### config.mk
export PLATFORM = ihp-sg13g2
export DESIGN_NAME = fft_mult_arb
export DESIGN_NICKNAME = d
export VERILOG_FILES = /design/src/rtl/fft_arb_pkg.sv /design/src/rtl/fft_rr_pick.sv /design/src/rtl/fft_mult_arb.sv
export SDC_FILE = /design/constraint.sdc
export NUM_CORES = 1
export LEC_CHECK = 0
export BUFFER_PORTS_ARGS = -buffer_cell sg13g2_buf_4
export CAP_MARGIN = 5
export CORE_ASPECT_RATIO = 1.1
export CORE_UTILIZATION = 45
export CTS_CLUSTER_DIAMETER = 60
export CTS_CLUSTER_SIZE = 8
export DETAILED_ROUTE_END_ITERATION = 12
export PLACE_DENSITY_LB_ADDON = 0.1
export SYNTH_ARGS = -nofsm -noshare
export SYNTH_HDL_FRONTEND = slang
export SYNTH_HIERARCHICAL = 1
export SYNTH_SLANG_ARGS = --single-unit
### constraint.sdc
create_clock -name iCLK -period 1.45 [get_ports iCLK]
set_input_delay 0.0725 -clock iCLK [delete_from_list [all_inputs] [get_ports iCLK]]
set_output_delay 0.0725 -clock iCLK [all_outputs]
set_load 0.1 [all_outputs]
### src/rtl/fft_arb_pkg.sv
// Shared types and helpers for the multiplier arbiter: round-robin pick
// function and owner-tag width derivation.
package fft_arb_pkg;

   localparam int MAX_REQ = 8;

   typedef struct packed {
      logic       found;
      logic [2:0] idx;
   } pick_t;

   // A single requester still needs a one-bit owner tag.
   function automatic int tag_width(input int n);
      return (n <= 2) ? 1 : $clog2(n);
   endfunction

   function automatic pick_t rr_pick(input logic [MAX_REQ-1:0] valid,
                                     input logic [2:0]         prio,
                                     input int unsigned        n);
      pick_t       r;
      int unsigned k;
      r = '0;
      for (int unsigned i = 0; i < MAX_REQ; i++) begin
         k = (32'(prio) + i) % n;
         if (i < n && !r.found && valid[k[2:0]]) begin
            r.found = 1'b1;
            r.idx   = k[2:0];
         end
      end
      return r;
   endfunction

endpackage

### src/rtl/fft_rr_pick.sv
// Combinational round-robin picker: first valid requester at or after prio.
module fft_rr_pick
   import fft_arb_pkg::*;
#(
   parameter int N_REQ = 2,
   parameter int TAG_W = tag_width(N_REQ)
) (
   input  logic [N_REQ-1:0] valid_i,
   input  logic [TAG_W-1:0] prio_i,
   output logic [N_REQ-1:0] grant_o,
   output logic [TAG_W-1:0] idx_o,
   output logic             found_o
);
   pick_t pick;

   assign pick    = rr_pick(MAX_REQ'(valid_i), 3'(prio_i), N_REQ);
   assign found_o = pick.found;
   assign idx_o   = TAG_W'(pick.idx);
   assign grant_o = pick.found ? (N_REQ'(1) << pick.idx) : '0;

endmodule

### src/rtl/fft_mult_arb.sv
// Round-robin arbiter sharing one complex multiplier between FFT butterflies;
// tracks product ownership through the multiplier pipeline.
module fft_mult_arb
   import fft_arb_pkg::*;
#(
   parameter int N_REQ    = 2,
   parameter int D_BIT    = 17,
   parameter int W_BIT    = 12,
   parameter int MULT_LAT = 1
) (
   input  logic                   iCLK,
   input  logic                   iRESET,
   input  logic [N_REQ-1:0]       iREQ_VALID,
   output logic [N_REQ-1:0]       oREQ_READY,
   input  logic [N_REQ*D_BIT-1:0] iRE,
   input  logic [N_REQ*D_BIT-1:0] iIM,
   input  logic [N_REQ*W_BIT-1:0] iW_RE,
   input  logic [N_REQ*W_BIT-1:0] iW_IM,
   output logic [D_BIT-1:0]       oM_RE,
   output logic [D_BIT-1:0]       oM_IM,
   output logic [W_BIT-1:0]       oM_W_RE,
   output logic [W_BIT-1:0]       oM_W_IM,
   input  logic [D_BIT-1:0]       iM_RE,
   input  logic [D_BIT-1:0]       iM_IM,
   output logic [N_REQ-1:0]       oRES_VALID,
   output logic [D_BIT-1:0]       oRES_RE,
   output logic [D_BIT-1:0]       oRES_IM,
   input  logic                   iFLUSH,
   output logic                   oIDLE
);
   localparam int TAG_W  = tag_width(N_REQ);
   localparam int STAGES = MULT_LAT + 1;
   localparam int CNT_W  = $clog2(MULT_LAT + 2);

   logic [N_REQ-1:0]  pickGrant;
   logic [TAG_W-1:0]  pickIdx;
   logic              pickFound;
   logic              xfer;
   logic              resValid;
   logic [TAG_W-1:0]  prio_q, prio_d;
   logic [STAGES-1:0] vld_q;
   logic [TAG_W-1:0]  tag_q [STAGES];
   logic [CNT_W-1:0]  cnt_q, cnt_d;

   fft_rr_pick #(.N_REQ(N_REQ), .TAG_W(TAG_W)) uPick (
      .valid_i (iREQ_VALID),
      .prio_i  (prio_q),
      .grant_o (pickGrant),
      .idx_o   (pickIdx),
      .found_o (pickFound)
   );

   // Reset also blocks grants so nothing is accepted that the reset would lose.
   assign xfer       = pickFound & ~iFLUSH & ~iRESET;
   assign oREQ_READY = xfer ? pickGrant : '0;
   assign resValid   = vld_q[STAGES-1];

   always_comb begin
      prio_d = prio_q;
      if (xfer) begin
         prio_d = (pickIdx == TAG_W'(N_REQ - 1)) ? '0 : pickIdx + TAG_W'(1);
      end
   end

   always_comb begin
      cnt_d = cnt_q;
      case ({xfer, resValid})
         2'b10:   cnt_d = cnt_q + CNT_W'(1);
         2'b01:   cnt_d = cnt_q - CNT_W'(1);
         default: cnt_d = cnt_q;
      endcase
   end

   always_ff @(posedge iCLK) begin
      if (iRESET) begin
         prio_q  <= '0;
         cnt_q   <= '0;
         vld_q   <= '0;
         oM_RE   <= '0;
         oM_IM   <= '0;
         oM_W_RE <= '0;
         oM_W_IM <= '0;
      end else begin
         prio_q <= prio_d;
         cnt_q  <= cnt_d;
         vld_q  <= {vld_q[STAGES-2:0], xfer};
         if (xfer) begin
            oM_RE   <= iRE[pickIdx*D_BIT +: D_BIT];
            oM_IM   <= iIM[pickIdx*D_BIT +: D_BIT];
            oM_W_RE <= iW_RE[pickIdx*W_BIT +: W_BIT];
            oM_W_IM <= iW_IM[pickIdx*W_BIT +: W_BIT];
         end
      end
   end

   // Owner tags need no reset: they are only observed behind a valid bit.
   always_ff @(posedge iCLK) begin
      tag_q[0] <= pickIdx;
      for (int i = 1; i < STAGES; i++) begin
         tag_q[i] <= tag_q[i-1];
      end
   end

   assign oRES_VALID = resValid ? (N_REQ'(1) << tag_q[STAGES-1]) : '0;
   assign oRES_RE    = resValid ? iM_RE : '0;
   assign oRES_IM    = resValid ? iM_IM : '0;
   assign oIDLE      = (cnt_q == '0) & ~xfer;

endmodule
==> flow_summary.json, run 1 <==
{
  "die_area_um2": 24720,
  "postCtsSetupRepairBufs": 0,
  "fin_crit_ns": 1.255,
  "ys_warn_count": 4,
  "worstReg2RegStart": "prio_q$_SDFFE_PP0P_",
  "ys_seq_elements": 65,
  "hp-class": "input port to register",
  "num_vias": 3556,
  "port_buffers": 251,
  "dr.pass1.iters": 4,
  "slew_violations": 0,
  "final.setup.tns_ns": 0,
  "hpwl_um": 16350,
  "max_freq_mhz": 796.9,
  "p_comb_frac": 0.250,
  "synthTopCellsByArea": "dfrbpq_1 47%, mux2_1 16%, nor2_1 13%",
  "wl_metal4_um": 205,
  "path_clk_slew_ns": 0.03,
  "cts_resized": 0,
  "clk_path_buf_depth": 2,
  "drt-wirelength-per-cell_um": 24.94,
  "yosysUniqueCellTypes": 19,
  "synth-simple-area-share": 0.2775,
  "first_global_vias": 3780,
  "drt-initial-drc-count": 136,
  "htreeDepth": 4,
  "seqPwrFrac": 0.491,
  "hold_viol": 0,
  "ys.flop_type": "dfrbpq_1",
  "period_share": 0.8654,
  "synth-xor-area-share": 0.004320,
  "worstSkewPairLatency_ns": 0.33,
  "drive_gt1_frac": 0.3670,
  "cts_tree": "built",
  "worstPathMaxFanout": 8,
  "gp_congestion": 0.6197,
  "switching_power_mw": 1.382,
  "setup_viol": 0,
  "required_ns": 1.38,
  "diodes": 0,
  "ctsHoldBuffers": 1,
  "nets": 894,
  "seq_area_frac_synth": 0.4738,
  "worst_ep_arrival_time_ns": 1.18,
  "drc": 0,
  "rsz0062_at_grt": "false",
  "syn_to_final_growth_pct": 65.90,
  "worst_pin_slew_ns": 0.2271,
  "p_per_area_nw_per_um2": 481.5,
  "rows": 33,
  "synth_area_um2": 6721,
  "yosysTopAreaCellShare": 0.4738,
  "syn_area_per_cell_um2": 17.19,
  "internal_power_mw": 3.986,
  "crit_type": "register to output pin",
  "vdd_drop_max_mv": 9.306,
  "synthMuxAreaShare": 0.1620,
  "antenna_found_initial": 0,
  "fp.dieH_um": 163.2,
  "r2r_cells": 7,
  "synth.most_common_cell": "nor2_1",
  "io_pins": 252,
  "min_from": "iW_IM[18]",
  "hold_end": "oM_W_IM[6]$_SDFFE_PP0P_",
  "metal3_length_um": 8302,
  "timing.hold.ws_ns": 0.02758,
  "synth_comb_area_leader": "simple AND/OR/NAND/NOR gates",
  "netlist_instances": 391,
  "leakagePower_nw": 313.1,
  "netSwitchingFraction": 0.2575,
  "whs_path_depth": 4,
  "synth_common_cells": "118 x nor2_1, 65 x dfrbpq_1, 60 x mux2_1",
  "pwr-share-clk": 0.259,
  "status": "complete, but fails checks",
  "p_total_mw": 5.369,
  "numCtsBuffers": 17,
  "clock-skew-final_ns": 0.004499,
  "r2r_slack_ns": 0.25,
  "grt_overflow": 0,
  "yosys.area.top_type": "dfrbpq_1",
  "cp-start-kind": "register",
  "max-cap-violations": 0,
  "dr.max_layer_used": "Metal4",
  "start_util": 0.4638,
  "cts_root_buffer": "buf_4",
  "worst_r2r_endpoint": "oM_RE[5]$_SDFFE_PP0P_",
  "track_usage": 0.1025,
  "core_um2": 14490,
  "synth_compound_area_frac": 0.001350,
  "endpoint_kind": "output pin",
  "ant_nets": 0,
  "grt_pass1_wl_um": 27900,
  "grt_max_degree": 17,
  "fp.dieW_um": 151.5,
  "clock-sinks": 65,
  "finalWirelength_um": 18760,
  "vias_per_cell": 4.729,
  "relSlewSlack": 0.9094,
  "violations": "max-fanout violations",
  "tapcell.inserted": 0,
  "drv_fanout": 1,
  "wl_metal2_um": 10250
}
layer usage:
layer | vias to the layer above | GRT usage
Metal1 | 1980 | -
Metal2 | 1534 | 0.2639
Metal3 | 42 | 0.1600
Metal4 | 0 | 0
Metal5 | - | 0
placed cells by master, fill, tap and decap left out:
master	n
nor3_2	2
nor2b_1	4
buf_2	3
dfrbpq_1	65
buf_4	252
nand2b_1	4
nor3_1	58
dlygate4sd3_1	1
a21oi_1	1
buf_1	42
nor2_1	118
inv_1	16
nor2_2	2
buf_8	17
or2_1	1
tiehi	65
xnor2_1	2
and2_1	39
mux2_1	60
per-stage QoR:
step                        util  instances  cell area (um^2)  setup slack [ns]
after floorplan                -        455              7192            0.3859
after global placement    0.7357        719             10660            0.2997
after detailed placement  0.7357        719             10660            0.2474
after CTS                 0.7695        752             11150            0.1699
after global routing      0.7695        752             11150           0.06341
final                     0.7695        752             11150            0.1951
power by group through the flow:
| stage | Sequential (mW) | Combinational, mW | Clock [mW] |
|---|---|---|---|
| after global routing | 2.65 | 1.41 | 1.50 |
| after detailed placement | 2.66 | 1.34 | 0 |
| after global placement | 2.65 | 1.33 | 0 |
| after floorplan | 3.06 | 0.485 | 0 |
| final | 2.64 | 1.34 | 1.39 |
| after CTS | 2.64 | 1.35 | 1.42 |
worst max-delay path, stage by stage (launching register included):
cell and delay, ns:
dfrbpq_1 0.23, buf_1 0.16, buf_1 0.17, and2_1 0.12
buf_4 0.17
final cells by class:
type | instances | area [um^2]
Inverter | 1 | 5.443
Clock buffer | 17 | 391.9
Clock inverter | 15 | 81.65
Multi-Input combinational cell | 291 | 2999
Timing Repair Buffer | 298 | 4015
Fill cell | 632 | 3340
Tie cell | 65 | 471.7
Sequential cell | 65 | 3184
cell families after synthesis:
group | Yosys count
AND/OR/NAND/NOR | 228
flip-flops | 65
multiplexers | 60
buffers and inverters | 34
XOR/XNOR | 2
AO/OA/AOI/OAI | 1
other | 1
flip-flops by register name, indices dropped and copies added, names as in the netlist:
name	count
vld_q	2
oM_RE	17
prio_q	1
cnt_q	2
oM_W_RE	12
tag_q	2
oM_W_IM	12
oM_IM	17
worst max-delay path by stage:
stage | start | to
after floorplan | vld_q[1]$_SDFF_PP0_ | oRES_VALID[0]
after global placement | prio_q$_SDFFE_PP0P_ | oM_W_IM[10]$_SDFFE_PP0P_
after detailed placement | prio_q$_SDFFE_PP0P_ | oM_RE[0]$_SDFFE_PP0P_
after CTS | vld_q[1]$_SDFF_PP0_ | oRES_RE[13]
after global routing | vld_q[1]$_SDFF_PP0_ | oRES_RE[13]
final | vld_q[1]$_SDFF_PP0_ | oRES_RE[13]
No activity file was read; power rests on OpenSTA's default activity.
==> run 2: changes to the inputs <==
--- a/config.mk
+++ b/config.mk
@@ -8,7 +8,7 @@
 export BUFFER_PORTS_ARGS = -buffer_cell sg13g2_buf_4
 export CAP_MARGIN = 5
 export CORE_ASPECT_RATIO = 1.1
-export CORE_UTILIZATION = 45
+export CORE_UTILIZATION = 30
 export CTS_CLUSTER_DIAMETER = 60
 export CTS_CLUSTER_SIZE = 8
 export DETAILED_ROUTE_END_ITERATION = 12
==> run 2 against run 1 <==
- the flow still finishes with violations (max-fanout violations)
- cell count grew 0.40%
- register-to-register slack gained 0.05 ns
- sequential cell count unchanged
- combinational power about the same
==> flow_summary.json, run 2 (synthesis results as in run 1) <==
{
  "grt_pass1_wl_um": 28580,
  "vdd_drop_max_mv": 9.664,
  "drc": 0,
  "track_usage": 0.07623,
  "p_total_mw": 6.337,
  "whs_path_depth": 4,
  "rsz0062_at_grt": "false",
  "reg_top3": "oM_IM (17), oM_RE (17)",
  "cts_root_buffer": "buf_8",
  "path_depth": 4,
  "drt-initial-drc-count": 91,
  "fin_crit_ns": 1.269,
  "worst_ep_arrival_time_ns": 1.20,
  "metal3_length_um": 8796,
  "drt-wirelength-per-cell_um": 25.80,
  "relSlewSlack": 0.9089,
  "nets": 897,
  "gp_congestion": 0.5645,
  "path_clk_slew_ns": 0.03,
  "postCtsSetupRepairBufs": 0,
  "syn_to_final_growth_pct": 72.03,
  "num_vias": 3423,
  "port_buffers": 251,
  "fin_area_um2": 11560,
  "r2r_cells": 7,
  "hold_viol": 0,
  "r2r_slack_ns": 0.30,
  "status": "complete, but fails checks",
  "worstSkewPairLatency_ns": 0.29,
  "slew_violations": 0,
  "grt_max_degree": 17,
  "p_per_area_nw_per_um2": 548.1,
  "worstPathCellList": "buf_2, buf_1, and2_1, buf_4",
  "cts_resized": 0,
  "layout_common_cells": "252 x buf_4, 118 x nor2_1, 65 x dfrbpq_1, 65 x tiehi, 60 x mux2_1",
  "layout_commonest_cell": "buf_4",
  "worst_pin_slew_ns": 0.2285,
  "diodes": 0,
  "cpLargestDelayFamily": "buffers and inverters",
  "drv_fanout": 1,
  "cts_tree": "built",
  "drive_gt1_frac": 0.3748,
  "max-cap-violations": 0,
  "dr.pass1.iters": 4,
  "dp_slack_ns": 0.2898,
  "placed_cell_area_um2": 10710,
  "critPathSlowestCell": "dfrbpq_1",
  "first_global_vias": 3876,
  "clk_path_buf_depth": 2,
  "hp-class": "input port to register",
  "numCtsBuffers": 17,
  "cp-start-kind": "register",
  "clock-sinks": 65,
  "endpoint_kind": "output pin",
  "fp.dieH_um": 192.0,
  "finalWirelength_um": 19480,
  "io_pins": 252,
  "clock-skew-final_ns": 0.003108,
  "die_area_um2": 34110,
  "max_stage_delay_ns": 0.29,
  "crit_type": "register to output pin",
  "rows": 41,
  "final_core_util": 0.5250,
  "max_freq_mhz": 788.2,
  "cp.buffers_inverters": 3,
  "final.setup.tns_ns": 0,
  "grt_overflow": 0,
  "hpwl_um": 16970,
  "required_ns": 1.38,
  "core_um2": 22020,
  "htreeDepth": 4,
  "wl_metal4_um": 9,
  "setup_viol": 0,
  "start_util": 0.3052,
  "worstPathMaxFanout": 8,
  "violations": "max-fanout violations",
  "wl_metal2_um": 10670,
  "fp.dieW_um": 177.7,
  "vias_per_cell": 4.534,
  "period_share": 0.8750,
  "ant_nets": 0,
  "leakagePower_nw": 751.8,
  "antenna_found_initial": 0,
  "tapcell.inserted": 0,
  "setup_ws_ns": 0.1813
}
[run 2: stage by stage]
stage                     hold slack, ns  cells
after floorplan                   0.1836    455
after global placement            0.1858    722
after detailed placement          0.1842    722
after CTS                        0.04427    755
after global routing             0.04811    755
final                            0.06518    755
[run 2: report_power, final]
part / total (mW) / internal, mW / switching [mW]
Combinational: 1.35 / 0.547 / 0.802
Sequential: 2.64 / 2.59 / 0.0517
Clock: 2.35 / 1.68 / 0.668
[run 2: worst paths after layout]
check	from	endpoint
setup / recovery	vld_q[1]$_SDFF_PP0_	oRES_IM[5]
hold / removal	iW_RE[23]	oM_W_RE[11]$_SDFFE_PP0P_
setup reg to reg	prio_q$_SDFFE_PP0P_	oM_W_RE[0]$_SDFFE_PP0P_
hold reg to reg	tag_q[0][0]$_DFF_P_	tag_q[0][1]$_DFF_P_
[run 2: area by class of cell]
class	instances	area (um^2)
clock inverter	15	81.65
multi-input combinational	291	2999
timing repair buffer	301	4070
clock buffer	17	749.3
inverter	1	5.443
sequential	65	3184
tie	65	471.7
fill	1286	10460
[run 2: worst register-to-register path: cells and delay by family, from the launching register on]
kind,cells,stage delay [ns]
flip-flops,1,0.20
buffers and inverters,2,0.30
multiplexers,1,0.21
AND/OR/NAND/NOR,4,0.33
[run 2: repair_timing]
item / in CTS / in global routing
hold endpoints to repair: 3 / 0
hold buffers: 1 / 0
endpoints found under the setup margin: 0 / 0
[run 2: per-layer routing]
layer	up-vias	share of wire	global-route usage
Metal1	1988	-	-
Metal2	1429	0.55	0.1860
Metal3	6	0.45	0.1248
Metal4	0	0.00046	0
Metal5	-	0	0
==> run 3: changes to the inputs <==
--- a/config.mk
+++ b/config.mk
@@ -12,7 +12,8 @@
 export CTS_CLUSTER_DIAMETER = 60
 export CTS_CLUSTER_SIZE = 8
 export DETAILED_ROUTE_END_ITERATION = 12
-export PLACE_DENSITY_LB_ADDON = 0.1
+export GPL_ROUTABILITY_DRIVEN = 0
+export PLACE_DENSITY = 0.54
 export SYNTH_ARGS = -nofsm -noshare
 export SYNTH_HDL_FRONTEND = slang
 export SYNTH_HIERARCHICAL = 1
==> run 3 against run 2 <==
- the flow still finishes with violations (max-fanout violations)
- global-route usage increased by 0.13 points
- register-to-register slack hardly changed
- clock skew is essentially flat
- die area is the same
- routed wire length rose by 0.94%
- sequential share of layout area is 0.069 points higher
- worst hold slack worse by 0.0025 ns
- combinational power hardly changed
- sequential cell count unchanged
- largest power group unchanged
- count of clock-buffer cells in the layout stayed put
- critical path depth is the same
==> flow_summary.json, run 3 (synthesis results as in run 1) <==
{
  "min_from": "iRE[6]",
  "worstSkewPairLatency_ns": 0.29,
  "diodes": 0,
  "tapcell.inserted": 0,
  "r2r_slack_ns": 0.29,
  "finalWirelength_um": 19660,
  "io_pins": 252,
  "clock-skew-final_ns": 0.003271,
  "syn_to_final_growth_pct": 71.60,
  "top_usage_layer": "Metal2",
  "hold_end": "oM_RE[6]$_SDFFE_PP0P_",
  "max-cap-violations": 0,
  "setup_viol": 0,
  "drt-initial-drc-count": 129,
  "worst_ep_arrival_time_ns": 1.17,
  "worstReg2RegStart": "prio_q$_SDFFE_PP0P_",
  "nets": 894,
  "r2r_cells": 7,
  "numCtsBuffers": 17,
  "leakagePower_nw": 752.8,
  "reg_top3": "oM_IM (17), oM_RE (17)",
  "worstPathMaxFanout": 8,
  "first_global_vias": 3899,
  "relSlewSlack": 0.9025,
  "final-instance-count-excl-fill": 752,
  "crit_type": "register to output pin",
  "final_core_util": 0.5237,
  "worst_pin_slew_ns": 0.2444,
  "layout_common_cells": "252 x buf_4, 118 x nor2_1, 65 x dfrbpq_1, 65 x tiehi, 60 x mux2_1",
  "ant_nets": 0,
  "fp.dieW_um": 177.7,
  "layout_commonest_cell": "buf_4",
  "vdd_drop_max_mv": 6.484,
  "cts_tree": "built",
  "drv_fanout": 1,
  "metal3_usage": 0.1245,
  "fin_area_um2": 11530,
  "period_share": 0.8559,
  "hp-class": "input port to register",
  "whs_path_depth": 4,
  "final.setup.tns_ns": 0,
  "fp.dieH_um": 192.0,
  "use_metal2": 0.1921,
  "status": "complete, but fails checks",
  "fin_crit_ns": 1.241,
  "placed_cells": 719,
  "cp-start-kind": "register",
  "start_util": 0.3052,
  "num_vias": 3476,
  "required_ns": 1.38,
  "path_clk_slew_ns": 0.03,
  "clock-sinks": 65,
  "hpwl_um": 16970,
  "multi_input_area_um2": 2999,
  "drive_gt1_frac": 0.3816,
  "fillCellCount": 1296,
  "violations": "max-fanout violations",
  "grt_max_degree": 17,
  "core_um2": 22020,
  "grt_pass1_wl_um": 28840,
  "regArea_um2": 3184,
  "worst_r2r_endpoint": "oM_IM[7]$_SDFFE_PP0P_",
  "setup_ws_ns": 0.2089,
  "vias_per_cell": 4.622,
  "metal4_usage": 0,
  "track_usage": 0.07748,
  "die_area_um2": 34110,
  "placed_cell_area_um2": 10690,
  "max_freq_mhz": 805.8,
  "htreeDepth": 4,
  "antenna_found_initial": 0,
  "slew_violations": 0,
  "rows": 41,
  "dp_slack_ns": 0.2832,
  "grt_overflow": 0,
  "hold_viol": 0,
  "dr.pass1.iters": 4,
  "port_buffers": 251,
  "endpoint_kind": "output pin",
  "rsz0062_at_grt": "false",
  "drc": 0,
  "cts_root_buffer": "buf_8",
  "p_per_area_nw_per_um2": 550.6,
  "drt-wirelength-per-cell_um": 26.15,
  "clk_path_buf_depth": 2
}
==> run 3: cell types whose count changed in the layout (fill, tap and decap cells not counted), sizes merged <==
| cell | before | now |
|---|---|---|
| buf | 317 | 314 |
==> run 3: stage by stage <==
stage          power (mW)  hold slack [ns]
5_1_grt             6.570          0.04575
4_1_cts             6.419          0.04344
2_1_floorplan       3.545           0.1836
6_report            6.349          0.06267
3_5_place_dp        4.016           0.1881
3_3_place_gp        4.009           0.1851
==> run 3: critical path: stages, from the launching register on <==
cell,delay [ns]
dfrbpq_1,0.24
buf_1,0.17
buf_1,0.18
and2_1,0.12
buf_4,0.17
==> run 3: final cells by class <==
cell class | count | share of cell area
Inverter | 1 | 0.0004720
Timing Repair Buffer | 298 | 0.3504
Sequential cell | 65 | 0.2761
Clock buffer | 17 | 0.06498
Multi-Input combinational cell | 291 | 0.2601
Clock inverter | 15 | 0.007080
Tie cell | 65 | 0.04091
==> run 3: routing by layer <==
| metal | wire length, um | vias up |
|---|---|---|
| Metal2 | 10750 | 1489 |
| Metal1 | - | 1981 |
| Metal3 | 8908 | 6 |
| Metal4 | 10 | 0 |
| Metal5 | 0 | - |
==> run 3: how the worst max path moves through the flow <==
stage	startpoint	end	slack (ns)	cells past startpoint
floorplan	vld_q[1]$_SDFF_PP0_	oRES_VALID[0]	0.39	2
global placement	iREQ_VALID[1]	oM_W_RE[10]$_SDFFE_PP0P_	0.32	7
detailed placement	prio_q$_SDFFE_PP0P_	oM_IM[7]$_SDFFE_PP0P_	0.28	7
CTS	vld_q[1]$_SDFF_PP0_	oRES_IM[13]	0.17	4
global route	vld_q[1]$_SDFF_PP0_	oRES_RE[16]	0.1	4
finish	vld_q[1]$_SDFF_PP0_	oRES_IM[13]	0.21	4
==> run 3: timing repair <==
action	CTS	global route
setup buffers	0	0
hold buffers	1	0
gates resized for setup	0	0
hold endpoints to repair	5	0
==> run 3: where the power goes <==
group	switching (mW)	internal, mW
clock network	0.682	1.68
registers	0.0512	2.59
logic	0.803	0.544
